--- src/rtl/im_loader_pkg.sv ---
// Shared definitions for the boot-time instruction-memory loader.
// Loader FSM encodings and header-format constants.
package im_loader_pkg;

    typedef enum logic [2:0] {
        LD_CNT_HI,
        LD_CNT_LO,
        LD_CHECK,
        LD_DATA,
        LD_FLUSH,
        LD_DONE,
        LD_ERR
    } ld_state_t;

    localparam int LD_HDR_BYTES = 2;
    localparam int LD_CNT_W     = 8 * LD_HDR_BYTES;

    // Word count from the header converted to an IM byte count.
    function automatic logic [17:0] words_to_bytes(input logic [LD_CNT_W-1:0] words);
        return {words, 2'b00};
    endfunction

endpackage

--- src/rtl/im_loader_if.sv ---
// Byte-stream valid/ready channel feeding the loader.
// The source owns in_valid/in_data; the loader owns in_ready.
interface im_loader_if;
    import im_loader_pkg::*;

    logic       in_valid;
    logic [7:0] in_data;
    logic       in_ready;

    modport master (output in_valid, output in_data, input in_ready);
    modport slave  (input in_valid, input in_data, output in_ready);

endinterface

--- src/rtl/im_loader.sv ---
// Boot loader: takes a big-endian word count plus instruction words from a byte
// stream, writes them into byte-addressed IM, and holds the CPU in reset until done.
module im_loader
    import im_loader_pkg::*;
#(
    parameter int IM_BYTES = 1024,
    parameter int ADDR_W   = 10
) (
    input  logic              clk,
    input  logic              rst,
    im_loader_if.slave        s,
    input  logic              reload,
    output logic              im_we,
    output logic [ADDR_W-1:0] im_addr,
    output logic [7:0]        im_wdata,
    output logic              cpu_rst,
    output logic              done,
    output logic              err
);

    localparam logic [17:0] CAP = 18'(IM_BYTES);

    ld_state_t           state;
    logic [LD_CNT_W-1:0] cnt;
    logic [ADDR_W-1:0]   addr;
    logic [17:0]         bytes_left;
    logic                accept;

    assign accept = s.in_valid && s.in_ready;

    // Single FSM; every output is a register so IM and the CPU see clean edges.
    always_ff @(posedge clk) begin
        if (rst) begin
            state      <= LD_CNT_HI;
            s.in_ready <= 1'b0;
            im_we      <= 1'b0;
            im_addr    <= '0;
            im_wdata   <= '0;
            cpu_rst    <= 1'b1;
            done       <= 1'b0;
            err        <= 1'b0;
            cnt        <= '0;
            addr       <= '0;
            bytes_left <= '0;
        end else begin
            im_we <= 1'b0;
            case (state)
                LD_CNT_HI: begin
                    s.in_ready <= 1'b1;
                    if (accept) begin
                        cnt[15:8] <= s.in_data;
                        state     <= LD_CNT_LO;
                    end
                end
                LD_CNT_LO: begin
                    if (accept) begin
                        cnt[7:0]   <= s.in_data;
                        s.in_ready <= 1'b0;
                        state      <= LD_CHECK;
                    end
                end
                LD_CHECK: begin
                    if (cnt == '0) begin
                        cpu_rst <= 1'b0;
                        done    <= 1'b1;
                        state   <= LD_DONE;
                    end else if (words_to_bytes(cnt) > CAP) begin
                        err   <= 1'b1;
                        state <= LD_ERR;
                    end else begin
                        bytes_left <= words_to_bytes(cnt);
                        addr       <= '0;
                        s.in_ready <= 1'b1;
                        state      <= LD_DATA;
                    end
                end
                LD_DATA: begin
                    if (accept) begin
                        im_we      <= 1'b1;
                        im_addr    <= addr;
                        im_wdata   <= s.in_data;
                        addr       <= addr + 1'b1;
                        bytes_left <= bytes_left - 18'd1;
                        if (bytes_left == 18'd1) begin
                            s.in_ready <= 1'b0;
                            state      <= LD_FLUSH;
                        end
                    end
                end
                // Last write is on the bus now; release the CPU right behind it.
                LD_FLUSH: begin
                    cpu_rst <= 1'b0;
                    done    <= 1'b1;
                    state   <= LD_DONE;
                end
                LD_DONE: begin
                    if (reload) begin
                        cpu_rst    <= 1'b1;
                        done       <= 1'b0;
                        s.in_ready <= 1'b1;
                        state      <= LD_CNT_HI;
                    end
                end
                LD_ERR: begin
                    s.in_ready <= 1'b0;
                end
                default: begin
                    state <= LD_CNT_HI;
                end
            endcase
        end
    end

endmodule

--- src/flat_wrapper.sv ---
// flat-port wrapper written by rule: the top's interface ports become plain ports
module im_loader_flat import im_loader_pkg::*;
#(
    parameter int IM_BYTES = 1024,
    parameter int ADDR_W   = 10
)
  (clk, rst, reload, im_we, im_addr, im_wdata, cpu_rst, done, err, s_in_valid, s_in_data, s_in_ready);
  im_loader_if s_i ();
  input  logic clk;
  input  logic rst;
  input  logic reload;
  output logic im_we;
  output logic [ADDR_W-1:0] im_addr;
  output logic [7:0] im_wdata;
  output logic cpu_rst;
  output logic done;
  output logic err;
  input wire logic [$bits(s_i.in_valid)-1:0] s_in_valid;
  input wire logic [$bits(s_i.in_data)-1:0] s_in_data;
  output wire logic [$bits(s_i.in_ready)-1:0] s_in_ready;
  assign s_i.in_valid = s_in_valid;
  assign s_i.in_data = s_in_data;
  assign s_in_ready = s_i.in_ready;
  im_loader #(.IM_BYTES(IM_BYTES), .ADDR_W(ADDR_W)) u_core (.clk(clk), .rst(rst), .s(s_i), .reload(reload), .im_we(im_we), .im_addr(im_addr), .im_wdata(im_wdata), .cpu_rst(cpu_rst), .done(done), .err(err));
endmodule
--- config.mk ---
export PLATFORM = asap7
export DESIGN_NAME = im_loader_flat
export DESIGN_NICKNAME = d
export VERILOG_FILES = /design/src/rtl/im_loader_pkg.sv /design/src/rtl/im_loader_if.sv /design/src/rtl/im_loader.sv /design/src/flat_wrapper.sv
export SDC_FILE = /design/constraint.sdc
export NUM_CORES = 1
export LEC_CHECK = 0
export ABC_AREA = 1
export BUFFER_PORTS_ARGS = -buffer_cell BUFx2_ASAP7_75t_R
export CAP_MARGIN = 40
export CORE_ASPECT_RATIO = 0.75
export CORE_MARGIN = 1
export CORE_UTILIZATION = 48
export CORNER = WC
export DETAILED_ROUTE_END_ITERATION = 8
export HOLD_SLACK_MARGIN = 6.0
export MAX_ROUTING_LAYER = M5
export PLACE_DENSITY_LB_ADDON = 0.25
export SYNTH_ARGS = -nofsm -noshare
export SYNTH_HDL_FRONTEND = slang
export SYNTH_SLANG_ARGS = --single-unit
--- constraint.sdc ---
# times in ps, capacitances in fF
create_clock -name clk -period 380 [get_ports clk]
set_clock_uncertainty 5 [all_clocks]
set_input_delay 38 -clock clk [delete_from_list [all_inputs] [get_ports clk]]
set_output_delay 38 -clock clk [all_outputs]
set_load 5 [all_outputs]
==> results of run 1 <==
==> Yosys cell counts (8+ instances only) <==
cell type	number
OA21x2	47
AOI21x1	39
DFFHQNx1	70
OA211x2	17
NAND3x1	9
XOR2x2	9
INVx1	82
OAI21x1	14
BUFx2	31
AND2x2	14
NAND2x1	80
AO21x1	24
NOR2x1	34
AND3x1	8
==> flip-flops by register name, summed over array words and instances (netlist names) <==
register,count
u_core.im_we,1
u_core.im_addr,10
u_core.done,1
u_core.cnt,16
u_core.im_wdata,8
u_core.cpu_rst,1
u_core.err,1
u_core.addr,10
u_core.s.in_ready,1
u_core.state,3
u_core.bytes_left,18
==> critical path, cell delays in order (launching register included) <==
cell	delay, ps
DFFHQNx1	102
NAND2x1	38
NOR2x2	24
NAND2x2	29
OAI21x1	30
NAND2x2	25
AOI21x1	31
BUFx6f	48
OR2x2	42
AOI21x1	18
==> logic make-up (layout without fill, tap and decap cells) <==
group | count (synthesis) | after routing | synth area share, %
compound gates | 143 | 143 | 25.55
xor+xnor | 9 | 9 | 2.393
buf+inv | 124 | 229 | 11.51
flops | 70 | 70 | 33.84
simple gates | 169 | 169 | 26.71
==> where the power goes <==
group,internal (uW),switching [uW],leakage [uW],total (uW)
clock,48.7,63.0,0.0260,112
combinational,117,142,0.870,259
sequential,197,12.4,0.179,210
==> timing repair <==
action / in CTS / in global routing
setup buffers: 0 / 5
resized for setup: 9 / 20
hold buffers: 17 / 0
pin swaps: 3 / 9
hold endpoints to repair: 10 / 0
setup endpoints to repair: 31 / 58
gates cloned: 0 / 0
==> final cells by class <==
type	instances	share of cell area, %
clock buffers	11	1.649
clock inverters	5	0.5430
inverters	87	5.451
multi-input cells	321	47.53
flip-flops and latches	70	28.16
well taps	70	2.816
repair buffers	126	13.86
==> routing by layer <==
| metal | global-route usage [%] | share of wire, % | wire [um] |
|---|---|---|---|
| M7 | - | 0 | 0 |
| M6 | - | 0 | 0 |
| M5 | 1.823 | 2.2 | 24 |
| M4 | 2.862 | 6.8 | 73 |
| M3 | 14.80 | 46 | 492 |
| M2 | 18.96 | 45 | 489 |
==> metrics by stage <==
stage / hold slack, ps / setup TNS (ps) / total power, uW / cell area, um2
floorplan: 50.14 / -850.9 / 411.6 / 61.41
global placement: 72.96 / -860.7 / 451.0 / 68.10
detailed placement: 76.32 / -1039 / 452.9 / 68.10
CTS: 9.702 / -1107 / 564.4 / 71.17
global route: 9.637 / -1680 / 602.4 / 72.49
finish: 12.71 / -1041 / 581.1 / 72.49
==> final timing paths <==
path	start	end	slack, ps	cells after the start
worst min register to register	u_core.done$_SDFFE_PP0P_	u_core.done$_SDFFE_PP0P_	75	1
worst max-delay path	u_core.cnt[8]$_SDFFE_PP0P_	u_core.bytes_left[9]$_SDFFE_PP0P_	-42	9
worst max register to register	u_core.cnt[8]$_SDFFE_PP0P_	u_core.bytes_left[9]$_SDFFE_PP0P_	-42	9
worst min-delay path	reload	u_core.done$_SDFFE_PP0P_	13	4
==> flow_summary.yaml, run 1 <==
run_status:
  status: "complete, but fails checks"
  violations: "negative setup slack"
synth:
  synth-main-ff-cell: "DFFHQNx1"
  ys_seq_area_share_pct: 33.84
  ys_ff_latch: 70
  avgSynthCellArea_um2: 0.1171
  synth_warnings: 1
  async_flop_share_pct: 0
  postSynthCellCount: 515
  synth_top_cell_by_area: "DFFHQNx1"
  syn_nets: 527
  synth_top_area_share_pct: 33.84
  netlist-cell-type-count: 27
  syn-cell-area_um2: 60.32
  synth_area_leaders: "DFFHQNx1, NAND2x1, OA21x2"
sta:
  fmax_ghz: 2.369
  layout_setup_ws_ps: -42.12
  max_slew_margin_pct: 34.50
  maxSlewViolCount: 0
  tightest_slew_ps: 209.6
  fin_crit_ps: 422.1
  rsz0062_at_grt: "true"
  finalCritPeriodShare_pct: 111.1
  hold_viol_final: 0
  setup_violations: 33
drt:
  detail_route.wl_per_cell_um: 1.564
  drt_iter0_markers: 105
  viasPerCell: 6.138
  wirelength_mm: 1.079
  drt-pass1-iter-count: 4
  vias: 4235
  antenna_left: 0
  drc: 0
floorplan:
  die_area_um2: 175.0
  die_w_um: 14.94
  rows: 35
  start_util_pct: 49.46
  die_y_um: 11.71
  coreArea_um2: 122.0
  ios: 35
cts:
  clk_path_buf_depth: 2
  cts.clk_slew.worst_paths_ps: 36
  h-tree-depth: 3
  numCtsBuffers: 9
  clock_latency_ps: 92
  clkSinkCount: 70
  cts-root-buf: "BUFx4"
  cts_tree: "built"
worst_hold_path:
  min_path_type: "in2reg"
placed_design:
  pre_cts_slack_ps: -49.51
  hpwlAfterDp_um: 800.8
  gp_congestion: 0.5754
  dp_cells: 652
  portBuffers: 34
pwr:
  power.leakage_uw: 1.075
  peakVddDrop_mv: 3.514
  power.density_nw_per_um2: 8017
critical_path:
  cp_max_fo: 14
  cp-end-kind: "flip-flop"
  path_class: "reg2reg"
  crit_required_ps: 439
  cp_data_arrival_time_ps: 481
  start_kind: "flip-flop"
global_routing:
  grt_usage_pct: 10.27
  overflow: 0
  grt_max_degree: 39
  grt_pass1_vias: 4041
  grt_pass1_wl_mm: 1.812
cells_and_area:
  diodes: 0
  instances_no_fill: 690
  regArea_um2: 20.41
  final_nets: 627
  postLayoutCoreUtil_pct: 59.44
  nFillCells: 650
  drive_gt1_share_pct: 44.03
  area.growth.synth_to_final_pct: 20.18
  multi_input_area_um2: 34.45
  mostFrequentLayoutCells: "BUFx2, INVx1, DFFHQNx1"
  layout_commonest_cell: "BUFx2"
job:
  max_cap_violations: 0
Note: power is estimated with default switching activity, not from simulation.
==> run 2: changes to the inputs <==
==> constraint.sdc (replaced) <==
# times in ps, capacitances in fF
create_clock -name clk -period 380 [get_ports clk]
set_clock_uncertainty 5 [all_clocks]
set_input_delay 19 -clock clk [delete_from_list [all_inputs] [get_ports clk]]
set_output_delay 19 -clock clk [all_outputs]
set_load 5 [all_outputs]
==> flow_summary.yaml, run 2 (synthesized netlist as in run 1, its figures left out) <==
cts:
  clkSinkCount: 70
  clk_path_buf_depth: 2
  h-tree-depth: 3
  cts.clk_slew.worst_paths_ps: 37
  cts_tree: "built"
  numCtsBuffers: 9
  clock_latency_ps: 94
  cts-root-buf: "BUFx4"
critical_path:
  r2r_slack_ps: -42
  critPathBufInv: 1
  cpMaxStageDelayCell: "DFFHQNx1"
  rr_worst_depth: 9
  cp_data_arrival_time_ps: 483
  cp_top_family: "simple AND/OR/NAND/NOR gates"
  cp_cell_sequence: "NAND2x1 > NOR2x2 > NAND2x2 > OAI21x1 > NAND2x2 > AOI21x1 > BUFx6f > OR2x2 > AOI21x1"
  cp_num_cells: 9
  startpoint: "u_core.cnt[9]$_SDFFE_PP0P_"
  start_kind: "flip-flop"
  max_stage_delay_ps: 99
  r2r-end: "u_core.bytes_left[17]$_SDFFE_PP0P_"
  cp-end-kind: "flip-flop"
  path_class: "reg2reg"
  endpoint: "u_core.bytes_left[17]$_SDFFE_PP0P_"
  cp_max_fo: 15
  worst_r2r_startpoint: "u_core.cnt[9]$_SDFFE_PP0P_"
  crit_required_ps: 441
sta:
  fmax_ghz: 2.368
  rsz0062_at_grt: "true"
  max_slew_margin_pct: 34.18
  setup_violations: 31
  maxSlewViolCount: 0
  hold_ws_ps: 16.71
  hold_viol_final: 0
  layout_setup_ws_ps: -42.28
  fin_tns_setup_ps: -1018
  finalCritPeriodShare_pct: 111.1
  tightest_slew_ps: 210.6
  fin_crit_ps: 422.3
drt:
  detail_route.wl_per_cell_um: 1.604
  drt_iter0_markers: 94
  wl_m2_um: 504
  dr_wl_m4_um: 80
  wirelength_mm: 1.137
  drt-pass1-iter-count: 3
  vias: 4373
  antenna_left: 0
  viasPerCell: 6.168
  wl_m3_um: 522
  drc: 0
placed_design:
  gp_congestion: 0.5803
  hpwlAfterDp_um: 809.2
  dp_cells: 652
  portBuffers: 34
global_routing:
  grt_pass1_vias: 4136
  overflow: 0
  grt_pass1_wl_mm: 1.886
  grt_max_degree: 32
  grt_usage_pct: 10.75
worst_hold_path:
  min_path_type: "in2reg"
cells_and_area:
  drive_gt1_share_pct: 45.07
  largest_reg_flops: 18
  top_regs: "u_core.bytes_left x18, u_core.cnt x16"
  mostFrequentLayoutCells: "BUFx2, INVx1, DFFHQNx1"
  diodes: 0
  layout_commonest_cell: "BUFx2"
  instances_no_fill: 709
  nFillCells: 644
  area.growth.synth_to_final_pct: 23.91
  largest-register: "u_core.bytes_left"
  final_nets: 647
floorplan:
  ios: 35
  die_area_um2: 175.0
  rows: 35
  die_y_um: 11.71
  start_util_pct: 49.46
  die_w_um: 14.94
  coreArea_um2: 122.0
pwr:
  peakVddDrop_mv: 3.000
  power.leakage_uw: 1.135
  power.density_nw_per_um2: 8451
run_status:
  violations: "negative setup slack"
  status: "complete, but fails checks"
job:
  max_cap_violations: 0
==> run 2: cell count changes in the layout (fill, tap and decap cells not counted), sizes merged <==
cell	previous run	this run
BUF	137	159
INV	92	89
==> run 2: power by group <==
| part | switching, uW | total (uW) | internal, uW |
|---|---|---|---|
| clock network | 64.4 | 158 | 93.9 |
| registers | 11.7 | 209 | 197 |
| logic | 142 | 264 | 121 |
==> run 2: area by class of cell <==
class	instances	area [um2]	share of cell area (%)
Clock buffer	13	2.202	2.946
Clock inverter	2	0.1750	0.2341
Inverter	87	3.980	5.326
Multi-Input combinational cell	321	34.19	45.75
Sequential cell	70	20.41	27.31
Tap cell	70	2.041	2.731
Timing Repair Buffer	146	11.74	15.70
==> run 2: per-layer routing <==
metal  vias up  global-route usage (%)  share of wire [%]
M7           -                       -                  0
M6           0                       -                  0
M5           0                   2.543                2.6
M4          30                   2.526                7.0
M3         174                   15.70                 46
M2        2314                   19.50                 44
M1        1855                       -                  -
==> run 2: worst min-delay path, stage by stage <==
cell and delay (ps):
BUFx2 19, BUFx2 22, BUFx2 24, AO21x1 36, AOI21x1 17
==> run 2: worst min path at each step <==
stage	end	depth (start not counted)	slack, ps	start
after global routing	u_core.done$_SDFFE_PP0P_	5	15	reload
after floorplan	u_core.im_wdata[0]$_SDFFE_PP0P_	1	31	s_in_data[0]
final	u_core.done$_SDFFE_PP0P_	5	17	reload
after global placement	u_core.im_wdata[3]$_SDFFE_PP0P_	2	59	s_in_data[3]
after CTS	u_core.bytes_left[11]$_SDFFE_PP0P_	3	7	rst
after detailed placement	u_core.im_wdata[3]$_SDFFE_PP0P_	2	59	s_in_data[3]
==> run 2: what timing repair did <==
item | CTS | global route
setup endpoints to repair | 31 | 51
pin swaps | 5 | 9
hold buffers | 25 | 2
gates cloned | 0 | 1
setup buffers | 3 | 11
gates resized for setup | 12 | 15
endpoints found under the hold margin | 23 | 2
==> run 2: stage by stage <==
step	instance area [um2]	setup WS [ps]	power (uW)	utilization, %
floorplan	61.41	-39.87	411.6	-
global placement	68.13	-40.68	449.9	55.86
detailed placement	68.13	-46.05	451.6	55.86
CTS	73.03	-46.41	615.6	59.88
global route	74.74	-62.60	652.5	61.28
finish	74.74	-42.28	631.6	61.28
==> run 3: changes to the inputs <==
Settings changed: ABC_AREA 1 to not set, CORE_UTILIZATION 48 to 38.
Clock period 380 ps to 390 ps, I/O delays scaled along.
==> flow_summary.yaml, run 3 <==
pwr:
  power.leakage_uw: 0.9991
  seqPwrFrac_pct: 45.1
  power.share.combinational_pct: 23.8
  peakVddDrop_mv: 2.135
  p_int_uw: 287.2
  power.density_nw_per_um2: 6178
  clockPowerShare_pct: 31.0
  switching_share_pct: 28.31
  switchingPower_uw: 113.8
synth:
  synth-main-ff-cell: "DFFHQNx1"
  synth_top_area_share_pct: 38.88
  ys_seq_area_share_pct: 38.88
  synthTopCellsByCount: "DFFHQNx1, BUFx2, OA211x2"
  syn_nets: 437
  synth_top_cell_by_area: "DFFHQNx1"
  synth_warnings: 1
  synth_most_common_cell: "DFFHQNx1"
  netlist-cell-type-count: 32
  avgSynthCellArea_um2: 0.1235
  syn-cell-area_um2: 52.50
  synth_area_leaders: "DFFHQNx1, OA211x2, BUFx2"
  ys_ff_latch: 70
  async_flop_share_pct: 0
  postSynthCellCount: 425
worst_hold_path:
  min_path_type: "in2reg"
  min_delay_path_depth: 4
  min_from: "rst"
  hold_end: "u_core.bytes_left[16]$_SDFFE_PP0P_"
run_status:
  status: "complete, but fails checks"
  violations: "negative setup slack"
floorplan:
  coreArea_um2: 134.9
  die_area_um2: 189.7
  start_util_pct: 38.93
  die_w_um: 15.57
  die_y_um: 12.18
  ios: 35
  rows: 37
cts:
  clock_latency_ps: 93
  h-tree-depth: 3
  clk_path_buf_depth: 2
  clkSinkCount: 70
  cts-root-buf: "BUFx4"
  cts_tree: "built"
  cts.clk_slew.worst_paths_ps: 38
  numCtsBuffers: 9
critical_path:
  crit_required_ps: 475
  start_kind: "flip-flop"
  cp_data_arrival_time_ps: 503
  rr_worst_depth: 7
  r2r_slack_ps: -28
  cp_max_fo: 8
  r2r-end: "u_core.bytes_left[16]$_SDFFE_PP0P_"
  path_class: "reg2reg"
  cp-end-kind: "flip-flop"
  worst_r2r_startpoint: "u_core.cnt[11]$_SDFFE_PP0P_"
cells_and_area:
  regArea_um2: 20.41
  nFillCells: 704
  multi_input_area_um2: 26.35
  area.growth.synth_to_final_pct: 23.94
  instances_no_fill: 608
  drive_gt1_share_pct: 51.69
  postLayoutCellArea_um2: 65.07
  postLayoutCoreUtil_pct: 48.25
  diodes: 0
  mostFrequentLayoutCells: "BUFx2, DFFHQNx1, OA211x2"
  top_regs: "u_core.bytes_left x18, u_core.cnt x16"
  largest_reg_flops: 18
  largest-register: "u_core.bytes_left"
  layout_commonest_cell: "BUFx2"
  final_nets: 541
sta:
  tightest_slew_ps: 174.1
  hold_ws_ps: 11.97
  rsz0062_at_grt: "true"
  hold_viol_final: 0
  finalCritPeriodShare_pct: 107.2
  max_slew_margin_pct: 45.58
  maxSlewViolCount: 0
  setup_violations: 31
  fmax_ghz: 2.392
  layout_setup_ws_ps: -28.07
  fin_crit_ps: 418.1
placed_design:
  pre_cts_slack_ps: -41.54
  gp_congestion: 0.5779
  hpwlAfterDp_um: 784.7
  portBuffers: 34
  placed_cell_area_um2: 60.01
  dp_cells: 563
global_routing:
  grt_max_degree: 29
  overflow: 0
  grt_usage_pct: 9.260
  grt_pass1_wl_mm: 1.755
  grt_pass1_vias: 3724
drt:
  drc: 0
  viasPerCell: 6.653
  detail_route.wl_per_cell_um: 1.822
  antenna_left: 0
  vias: 4045
  drt_iter0_markers: 80
  drt-pass1-iter-count: 3
  wirelength_mm: 1.108
job:
  max_cap_violations: 0
[run 3: cell types whose count changed after synthesis, sizes merged, moves of 20 or more]
cell   before  now
AOI21      39   19
NOR2       37    4
BUF        37   60
OA211      17   44
OA21       47   13
INV        87   44
NAND2      86   38
[run 3: layer usage]
| metal | share of wire, % | global-route usage, % | wire length (um) | up-vias |
|---|---|---|---|---|
| M2 | 47 | 18.46 | 521 | 2201 |
| M1 | - | - | - | 1651 |
| M3 | 44 | 12.51 | 493 | 171 |
| M6 | 0 | - | 0 | 0 |
| M4 | 6.8 | 2.244 | 75 | 22 |
| M7 | 0 | - | 0 | - |
| M5 | 1.6 | 1.635 | 18 | 0 |
[run 3: power groups by stage]
stage,Combinational [uW],Sequential [uW],Clock [uW]
after global routing,100,182,132
after CTS,94.4,182,126
final,95.8,181,125
after global placement,84.1,188,0
after floorplan,62.2,190,0
after detailed placement,84.1,189,0
[run 3: worst max-delay path by stage]
stage,start,to,slack (ps),cells past startpoint
6_report,u_core.cnt[11]$_SDFFE_PP0P_,u_core.bytes_left[16]$_SDFFE_PP0P_,-28,7
5_1_grt,u_core.cnt[11]$_SDFFE_PP0P_,u_core.bytes_left[16]$_SDFFE_PP0P_,-45,7
4_1_cts,u_core.cnt[11]$_SDFFE_PP0P_,u_core.addr[9]$_SDFFE_PP0P_,-25,7
3_5_place_dp,u_core.cnt[11]$_SDFFE_PP0P_,u_core.bytes_left[16]$_SDFFE_PP0P_,-42,7
3_3_place_gp,u_core.cnt[14]$_SDFFE_PP0P_,u_core.bytes_left[16]$_SDFFE_PP0P_,-37,7
2_1_floorplan,u_core.cnt[7]$_SDFFE_PP0P_,u_core.bytes_left[6]$_SDFFE_PP0P_,-43,7
[run 3: critical path, cell delays in order (launching register included)]
cell      delay, ps
DFFHQNx1         91
AND4x1           50
AND4x1           53
AO21x1           41
AND3x2           69
BUFx2            48
AOI21x1          17
OA21x2           37
[run 3: timing repair]
| action | 4_1_cts | 5_1_grt |
|---|---|---|
| resized for setup | 15 | 5 |
| endpoints found under the hold margin | 31 | 0 |
| setup endpoints to repair | 35 | 40 |
| pin swaps | 14 | 6 |
| gates cloned | 1 | 1 |
| hold buffers | 18 | 0 |
| setup buffers | 5 | 4 |
[run 3: final cells by class]
cell class | instances | area share (%)
Multi-Input combinational cell | 251 | 40.49
Timing Repair Buffer | 153 | 18.89
Tap cell | 74 | 3.316
Clock inverter | 6 | 0.7842
Inverter | 44 | 3.070
Clock buffer | 10 | 2.084
Sequential cell | 70 | 31.37
[run 3: through the flow]
step | power [uW] | TNS (ps)
4_1_cts | 402.1 | -456.2
2_1_floorplan | 252.2 | -729.5
3_3_place_gp | 272.6 | -558.0
3_5_place_dp | 272.7 | -664.5
6_report | 402.0 | -458.1
5_1_grt | 413.6 | -915.1
[run 3: kinds of logic after synthesis]
| family | share of synthesized area, % |
|---|---|
| AO/OA/AOI/OAI | 26.08 |
| XOR/XNOR | 0.6109 |
| buffers and inverters | 12.22 |
| flip-flops | 38.88 |
| AND/OR/NAND/NOR | 22.22 |
